--- config.mk ---
export PLATFORM = ihp-sg13g2
export DESIGN_NAME = fetch_unit
export DESIGN_NICKNAME = d
export VERILOG_FILES = /design/src/rtl/fetch_unit.sv
export SDC_FILE = /design/constraint.sdc
export NUM_CORES = 1
export LEC_CHECK = 0
export BUFFER_PORTS_ARGS = -buffer_cell sg13g2_buf_2
export CAP_MARGIN = 40
export CORE_MARGIN = 20
export CORE_UTILIZATION = 35
export DETAILED_ROUTE_END_ITERATION = 10
export PLACE_DENSITY = 0.63
export SETUP_SLACK_MARGIN = 0.1
export SLEW_MARGIN = 15
export SYNTH_ARGS = -nofsm -noshare
export SYNTH_HDL_FRONTEND = slang
export SYNTH_SLANG_ARGS = --single-unit
--- constraint.sdc ---
create_clock -name clk -period 1.5 [get_ports clk]
set_clock_uncertainty 0.2 [all_clocks]
set_input_delay 0.15 -clock clk [delete_from_list [all_inputs] [get_ports clk]]
set_output_delay 0.15 -clock clk [all_outputs]
set_load 0.05 [all_outputs]
--- src/rtl/fetch_unit.sv ---
`default_nettype none
// ============================================================================
// Module   : fetch_unit
// Brief    : Instruction-fetch front end with redirect kill and a decode skid
//            register, driving a synchronous 1-cycle-latency instruction memory.
// Revision : 1.0 - initial release
// ============================================================================
module fetch_unit #(
    parameter logic [31:0] RESET_PC = 32'h0000_2000,
    parameter logic [31:0] NOP_INST = 32'h0000_0013,
    parameter int          CNT_W    = 16
) (
    input  logic             clk,
    input  logic             rst_n,
    input  logic [1:0]       pcsrc,
    input  logic             stall,
    input  logic [31:0]      redirect_target,
    output logic [31:0]      imem_addr,
    input  logic [31:0]      imem_rdata,
    output logic [31:0]      inst_d,
    output logic [31:0]      pc_d,
    output logic             inst_valid_d,
    output logic [CNT_W-1:0] redirect_count,
    output logic             misaligned
);

    typedef enum logic [1:0] {
        KILL = 2'd0,
        RUN  = 2'd1,
        HOLD = 2'd2
    } state_t;

    localparam logic [CNT_W-1:0] c_cntMax = {CNT_W{1'b1}};
    localparam logic [CNT_W-1:0] c_cntOne = {{(CNT_W-1){1'b0}}, 1'b1};

    state_t           r_state;
    logic [31:0]      r_pcF;
    logic [31:0]      r_pcD;
    logic [31:0]      r_skid;
    logic [CNT_W-1:0] r_redirectCount;
    logic             r_misaligned;

    logic             w_redir;
    logic             w_hold;

    assign w_redir = (pcsrc == 2'b11);
    assign w_hold  = stall | (pcsrc == 2'b00);

    always_ff @(posedge clk or negedge rst_n) begin
        if (!rst_n) begin
            r_state         <= KILL;
            r_pcF           <= RESET_PC;
            r_pcD           <= RESET_PC;
            r_skid          <= NOP_INST;
            r_redirectCount <= '0;
            r_misaligned    <= 1'b0;
        end else if (w_redir) begin
            // Whatever the memory returns next cycle is wrong-path; bubble it.
            r_state      <= KILL;
            r_pcF        <= {redirect_target[31:2], 2'b00};
            r_misaligned <= r_misaligned | (redirect_target[1:0] != 2'b00);
            if (r_redirectCount != c_cntMax) begin
                r_redirectCount <= r_redirectCount + c_cntOne;
            end
        end else if (w_hold) begin
            // Only the first stalled cycle of a live instruction captures it;
            // imem_addr is frozen, so the memory replays the next address.
            if (r_state == RUN) begin
                r_state <= HOLD;
                r_skid  <= imem_rdata;
            end
        end else begin
            r_state <= RUN;
            r_pcD   <= r_pcF;
            r_pcF   <= r_pcF + 32'd4;
        end
    end

    always_comb begin
        inst_valid_d = 1'b0;
        inst_d       = NOP_INST;
        case (r_state)
            RUN: begin
                inst_valid_d = 1'b1;
                inst_d       = imem_rdata;
            end
            HOLD: begin
                inst_valid_d = 1'b1;
                inst_d       = r_skid;
            end
            default: begin
                inst_valid_d = 1'b0;
                inst_d       = NOP_INST;
            end
        endcase
    end

    assign imem_addr      = r_pcF;
    assign pc_d           = r_pcD;
    assign redirect_count = r_redirectCount;
    assign misaligned     = r_misaligned;

endmodule
`default_nettype wire

==> results of run 1 <==
==> area by class of cell <==
class                           instances  area (um^2)
Clock buffer                           31        851.0
Clock inverter                          1        5.443
Fill cell                            1632        13790
Inverter                               59        335.7
Multi-Input combinational cell        430         4741
Sequential cell                       111         5487
Tie cell                                4        29.03
Timing Repair Buffer                  395         4721
==> cell usage in the layout (no fill, tap or decap), types with 7 or more instances in the layout <==
master	synthesis	layout
nor3_1	11	8
nor2b_1	11	7
a221oi_1	9	9
nand2_1	55	52
buf_2	10	178
nor4_1	18	10
inv_1	59	52
o21ai_1	49	49
buf_16	1	19
a22oi_1	48	48
nand2b_1	10	10
buf_4	6	8
nand4_1	23	23
or2_1	7	7
buf_1	31	107
nand3_1	26	26
dfrbpq_2	0	27
a21oi_1	24	24
xnor2_1	8	8
mux2_1	45	45
a21o_1	13	13
nor4_2	1	9
dfrbpq_1	111	84
dlygate4sd3_1	0	67
inv_2	0	8
nor2_1	37	36
buf_8	3	47
==> worst max-delay path: cells and delay by family (launching register included) <==
kind            cells  cell delay (ns)
buf+inv             5             0.44
flops               1             0.18
simple gates        1             0.04
compound gates      1             0.11
==> where the power goes <==
group          switching (mW)  internal, mW
clock                   0.896          1.71
sequential              0.277          4.85
combinational            1.61          1.09
total                    2.78          7.64
==> layer usage <==
metal,wire (um),vias to the layer above,share of wire,global-route usage
Metal1,-,3137,-,-
Metal2,16840,2799,0.54,0.2231
Metal3,13430,152,0.43,0.1338
Metal4,959,2,0.031,0.001027
Metal5,27,-,0.00086,0.0006609
==> repair_timing <==
| item | CTS | global route |
|---|---|---|
| endpoints found under the setup margin | 39 | 93 |
| gates cloned | 0 | 0 |
| gates resized for setup | 98 | 52 |
| pin swaps | 16 | 45 |
| setup buffers | 13 | 7 |
| hold endpoints to repair | 66 | 0 |
| hold buffers | 67 | 0 |
==> cell families (layout without fill, tap and decap cells) <==
group	after synthesis	after routing
other	1	4
muxes	46	46
and+or+nand+nor	229	229
DFF	111	111
buffers and inverters	110	486
xor gates and xnor gates	12	12
AOI/OAI and AO/OA	143	143
==> cell usage after synthesis <==
master and count:
dfrbpq_1 111, inv_1 59, nand2_1 55, o21ai_1 49, a22oi_1 48, mux2_1 45
nor2_1 37, buf_1 31, nand3_1 26, a21oi_1 24, nand4_1 23, nor4_1 18
a21o_1 13, nor2b_1 11, nor3_1 11, buf_2 10, nand2b_1 10, a221oi_1 9
and4_1 8, xnor2_1 8, and3_1 7, or2_1 7, and2_1 6, buf_4 6
xor2_1 4, buf_8 3, nand3b_1 2, nor3_2 2, or3_1 2, buf_16 1
mux2_2 1, nand2_2 1, nor2_2 1, nor4_2 1, or4_1 1, tielo 1
==> worst max path at each step <==
stage,start,endpoint,slack [ns],depth (start not counted)
after global routing,r_state[0]$_DFFE_PN0P_,inst_d[29],-0.009,7
after detailed placement,imem_addr[10]$_DFFE_PN0P_,imem_addr[28]$_DFFE_PN0P_,0.05,5
after global placement,pcsrc[0],redirect_count[11]$_DFFE_PN0P_,0.1,6
final,r_state[0]$_DFFE_PN0P_,inst_d[26],0.07,7
after floorplan,imem_addr[4]$_DFFE_PN0P_,imem_addr[19]$_DFFE_PN0P_,0.0008,6
after CTS,r_state[0]$_DFFE_PN0P_,inst_d[12],0.09,6
==> registers in the layout, summed over array words and instances (netlist names) <==
| signal | cells |
|---|---|
| r_skid | 32 |
| misaligned | 1 |
| redirect_count | 16 |
| imem_addr | 30 |
| r_state | 2 |
| pc_d | 30 |
==> per-stage QoR <==
| step | TNS [ns] | util | hold WS (ns) |
|---|---|---|---|
| final | 0 | 0.5396 | 0.02640 |
| after global routing | -0.008870 | 0.5396 | 0.03514 |
| after CTS | 0 | 0.5292 | 0.01396 |
| after detailed placement | 0 | 0.4377 | 0.07772 |
| after global placement | 0 | 0.4377 | 0.07115 |
| after floorplan | 0 | - | 0.03128 |
==> summary.txt, run 1 <==
Hold path
  – Hold Path Stages: 4
  – Hold/Removal Path Class: in2reg
  – HP Start: pcsrc[1]
  – Worst Hold End: imem_addr[16]$_DFFE_PN0P_

Yosys
  – Post-Syn Instances: 652
  – Syn Std Cell Area: 10880 um^2
  – Main combinational cell family by area after synthesis: simple AND/OR/NAND/NOR gates
  – Synth area leaders: dfrbpq_1 50%, mux2_1 7.5%, a22oi_1 4.8%
  – Synth cell types: 36
  – Post-synthesis mux area share: 0.07688
  – Yosys warning count: 1
  – Xor and xnor area share after synthesis: 0.01601
  – Post-synthesis simple-gate area fraction: 0.1935
  – Compound-Gate Fraction of Synth Area: 0.1359
  – Yosys top cell area share: 0.4998
  – Yosys top cell by area: dfrbpq_1
  – Yosys reg bits: 111
  – Synth Area per Inst: 16.69 um^2
  – Post-synthesis sequential area ratio: 0.4998

Timing
  – Worst-Margin Slew: 0.2567 ns
  – Slew Limit Fails: 0
  – Final worst setup slack: 0.07157 ns
  – Final setup viols: 0
  – Max-fanout violation count: 1
  – Hold violation count in the final report: 0
  – Slew headroom: 0.8976
  – Fmax: 700.1 MHz
  – Unrepaired setup endpoints after global routing: yes
  – Final critical-path share of the clock period: 0.9523
  – Minimum clock period: 1.428 ns

Clock network
  – Sink Count: 111
  – CTS Buffer Depth: 2
  – Clk Tree Root Cell: buf_8
  – Worst-path clk slew: 0.03 ns
  – Worst-Skew Late Latency: 0.30 ns
  – H-tree depth: 4
  – CTS tree: built
  – TritonCTS buffer count: 17

Floorplanning
  – Starting Density: 0.3631
  – Site Rows: 45
  – Chip Height: 216.3 um
  – Die Area: 46790 um^2
  – Core ar.: 29960 um^2
  – N_taps: 0
  – Die Width: 216.3 um
  – Top-Level Pins: 183

GRT
  – Tot GR Track Use: 0.08717
  – Pin count of the biggest net entering global routing: 17
  – Vias in the first global route: 6376
  – Number of antenna violations at the first check in global routing: 0
  – GR Overflow Total: 0
  – First-pass GRT wire length: 46.35 mm

Critical path
  – Crit path kind: reg2out
  – Worst path most repeated cell: buf_8
  – Critical R2R Launch: imem_addr[7]$_DFFE_PN0P_
  – Element type at the critical path end: primary output
  – CP max FO: 7
  – Critical R2R Capture: imem_addr[25]$_DFFE_PN0P_
  – Type of origin of the critical path: register
  – Crit path required time: 1.15 ns
  – Worst R2R Path Depth: 7
  – Crit path cell chain: buf_2 -> nor2b_2 -> buf_8 -> buf_8 -> a22oi_1 -> inv_1 -> buf_8
  – CP peak stage delay: 0.18 ns
  – R2R setup slack: 0.09 ns
  – Critical path arrival: 1.08 ns
  – CP max stage cell: dfrbpq_2

Layout
  – Post-Layout Cell Count: 1031
  – Layout Nets: 1087
  – Synth-to-Final Area Change: 48.61%
  – Layout cell share with drive strength beyond 1: 0.3075
  – Diodes inserted: 0
  – Cell area after layout: 16170 um^2

Drt
  – Post-DR vias/cell: 5.907
  – DRC errors left: 0
  – Wire length per cell: 30.32 um
  – Wirelength, routed: 31.26 mm
  – Initial drt markers: 400
  – Post-route ant nets: 0
  – Drt pass-1 iters: 4
  – Routed via count: 6090

Run status
  – Failing checks: max-fanout violations
  – Outcome: finished, violations left

Run
  – Max-cap violations: 0

Pwr
  – Pwr Density: 644.5 nW/um^2
  – Total power: 10.42 mW
  – Max VDD drop: 0.008074 V
  – Lkg Pwr: 1006 nW

Placement
  – DP HPWL: 22.81 mm
  – Placed cell count: 912
  – Pre-CTS setup slack: 0.04823 ns
  – IO buf count: 178
  – Gpl congestion: 0.5657
  – Placed instance area: 13120 um^2
Power figures use the tool's default switching activity.
==> run 2, diff against run 1 <==
--- a/config.mk
+++ b/config.mk
@@ -11,7 +11,6 @@
 export CORE_UTILIZATION = 35
 export DETAILED_ROUTE_END_ITERATION = 10
 export PLACE_DENSITY = 0.63
-export SETUP_SLACK_MARGIN = 0.1
 export SLEW_MARGIN = 15
 export SYNTH_ARGS = -nofsm -noshare
 export SYNTH_HDL_FRONTEND = slang
==> run 2 against run 1 <==
The run still ends with max-fanout violations unresolved; wire length shrank 4.5%; worst setup slack got worse by 0.032 ns; largest cell class unchanged; clock power fell by 2%; sequential power barely moved; global-route usage decreased by 0.45 points; critical endpoint is now imem_addr[15]$_DFFE_PN0P_; largest power group unchanged; die area unchanged; first-iteration DRC count decreased by 20%; fmax is 2.2% lower.
==> summary.txt, run 2 (synthesized netlist as in run 1, its figures left out) <==
Timing
  – Fmax: 684.9 MHz
  – Final setup viols: 0
  – Final critical-path share of the clock period: 0.9734
  – Setup_tns: 0 ns
  – Slew Limit Fails: 0
  – Unrepaired setup endpoints after global routing: yes
  – Worst-Margin Slew: 0.2491 ns
  – Final worst setup slack: 0.03997 ns
  – Max-fanout violation count: 1
  – Slew headroom: 0.9007
  – Minimum clock period: 1.460 ns
  – Hold violation count in the final report: 0

Placement
  – Gpl congestion: 0.5607
  – Pre-CTS setup slack: 0.01164 ns
  – DP HPWL: 22.65 mm
  – IO buf count: 178
  – Placed cell count: 913

Critical path
  – Critical path arrival: 1.41 ns
  – Buf/Inv on CP: 3
  – R2R setup slack: 0.04 ns
  – CP max FO: 7
  – Worst setup path start: imem_addr[10]$_DFFE_PN0P_
  – Worst R2R Path Depth: 8
  – Type of origin of the critical path: register
  – Crit path kind: reg2reg
  – Critical R2R Capture: imem_addr[15]$_DFFE_PN0P_
  – Critical R2R Launch: imem_addr[10]$_DFFE_PN0P_
  – Crit path max-delay family: simple AND/OR/NAND/NOR gates
  – Element type at the critical path end: register
  – Crit. path cell count: 8
  – Crit path capture: imem_addr[15]$_DFFE_PN0P_
  – Crit path required time: 1.45 ns
  – Crit path cell chain: and4_1 -> buf_1 -> nand3_1 -> buf_2 -> buf_1 -> nor4_1 -> nor4_1 -> nor3_1
  – CP peak stage delay: 0.20 ns
  – CP max stage cell: and4_1

Layout
  – Layout Nets: 1079
  – Commonest non-fill, non-tap cells in the layout: 181 x buf_2, 111 x buf_1, 92 x dfrbpq_1
  – Most common cell after layout, fill and taps aside: buf_2
  – Max reg flops: 32
  – Synth-to-Final Area Change: 43.27%
  – Most flops, register: r_skid
  – Diodes inserted: 0
  – Post-Layout Cell Count: 1022
  – Layout cell share with drive strength beyond 1: 0.2769

Drt
  – Drt pass-1 iters: 5
  – Wire length per cell: 29.21 um
  – DRC errors left: 0
  – Post-route ant nets: 0
  – Routed via count: 6023
  – Initial drt markers: 319
  – Post-DR vias/cell: 5.893
  – Wirelength, routed: 29.85 mm

GRT
  – GR Overflow Total: 0
  – Pin count of the biggest net entering global routing: 17
  – Tot GR Track Use: 0.08271
  – Vias in the first global route: 6215
  – First-pass GRT wire length: 44.32 mm
  – Number of antenna violations at the first check in global routing: 0

Floorplanning
  – Die Width: 216.3 um
  – Site Rows: 45
  – Die Area: 46790 um^2
  – Core ar.: 29960 um^2
  – Starting Density: 0.3631
  – Top-Level Pins: 183
  – N_taps: 0
  – Chip Height: 216.3 um

Pwr
  – Total power: 10.20 mW
  – Max VDD drop: 0.007412 V
  – Lkg Pwr: 1023 nW
  – Pwr Density: 654.3 nW/um^2

Hold path
  – Hold/Removal Path Class: in2reg
  – Hold Path Stages: 3

Clock network
  – CTS tree: built
  – TritonCTS buffer count: 17
  – H-tree depth: 4
  – Clk Tree Root Cell: buf_8
  – Sink Count: 111
  – Worst-path clk slew: 0.03 ns
  – Worst-Skew Late Latency: 0.31 ns
  – CTS Buffer Depth: 2

Run status
  – Outcome: finished, violations left
  – Failing checks: max-fanout violations

Run
  – Max-cap violations: 0
-- run 2: cell count changes in the layout (fill, tap and decap cells not counted), sizes merged --
cell,before,now
buf,359,351
dlygate4sd3,67,66
-- run 2: how the worst min path moves through the flow --
stage | slack, ns | startpoint | endpoint
floorplan | 0.03 | imem_rdata[0] | r_skid[0]$_DFFE_PN1P_
global placement | 0.07 | redirect_count[3]$_DFFE_PN0P_ | redirect_count[3]$_DFFE_PN0P_
detailed placement | 0.07 | redirect_count[3]$_DFFE_PN0P_ | redirect_count[3]$_DFFE_PN0P_
CTS | 0.002 | pcsrc[0] | imem_addr[4]$_DFFE_PN0P_
global route | 0.04 | pcsrc[0] | imem_addr[4]$_DFFE_PN0P_
finish | 0.02 | pcsrc[0] | imem_addr[2]$_DFFE_PN0P_
-- run 2: area by class of cell --
cell class | count | area [um^2]
clock buffers | 30 | 843.7
clock inverters | 1 | 5.443
fillers | 1670 | 14380
inverters | 59 | 330.2
multi-input cells | 430 | 4678
flip-flops and latches | 111 | 5472
tie cells | 4 | 29.03
repair buffers | 387 | 4231
-- run 2: worst min-delay path: stages --
cell and delay (ns):
buf_2 0.10, buf_1 0.15, a221oi_1 0.09
-- run 2: timing repair --
action	CTS	global route
endpoints found under the hold margin	66	0
setup buffers	1	11
hold buffers	66	0
pin swaps	1	9
resized for setup	29	47
endpoints found under the setup margin	33	52
cloned	0	0
-- run 2: power breakdown --
group / total [mW] / switching (mW) / internal [mW]
sequential: 5.12 / 0.276 / 4.84
clock: 2.56 / 0.864 / 1.70
combinational: 2.52 / 1.56 / 0.960
total: 10.2 / 2.70 / 7.50
-- run 2: per-layer routing --
metal / track usage / wire (um)
Metal5: 0 / 0
Metal4: 0 / 920
Metal3: 0.1332 / 13290
Metal2: 0.2055 / 15640
-- run 2: stage by stage --
step | hold WS (ns) | cell area, um^2 | util
2_1_floorplan | 0.03128 | 10930 | -
6_report | 0.02357 | 15590 | 0.5203
4_1_cts | 0.002126 | 15220 | 0.5078
5_1_grt | 0.04190 | 15590 | 0.5203
3_3_place_gp | 0.07066 | 13150 | 0.4389
3_5_place_dp | 0.07217 | 13150 | 0.4389
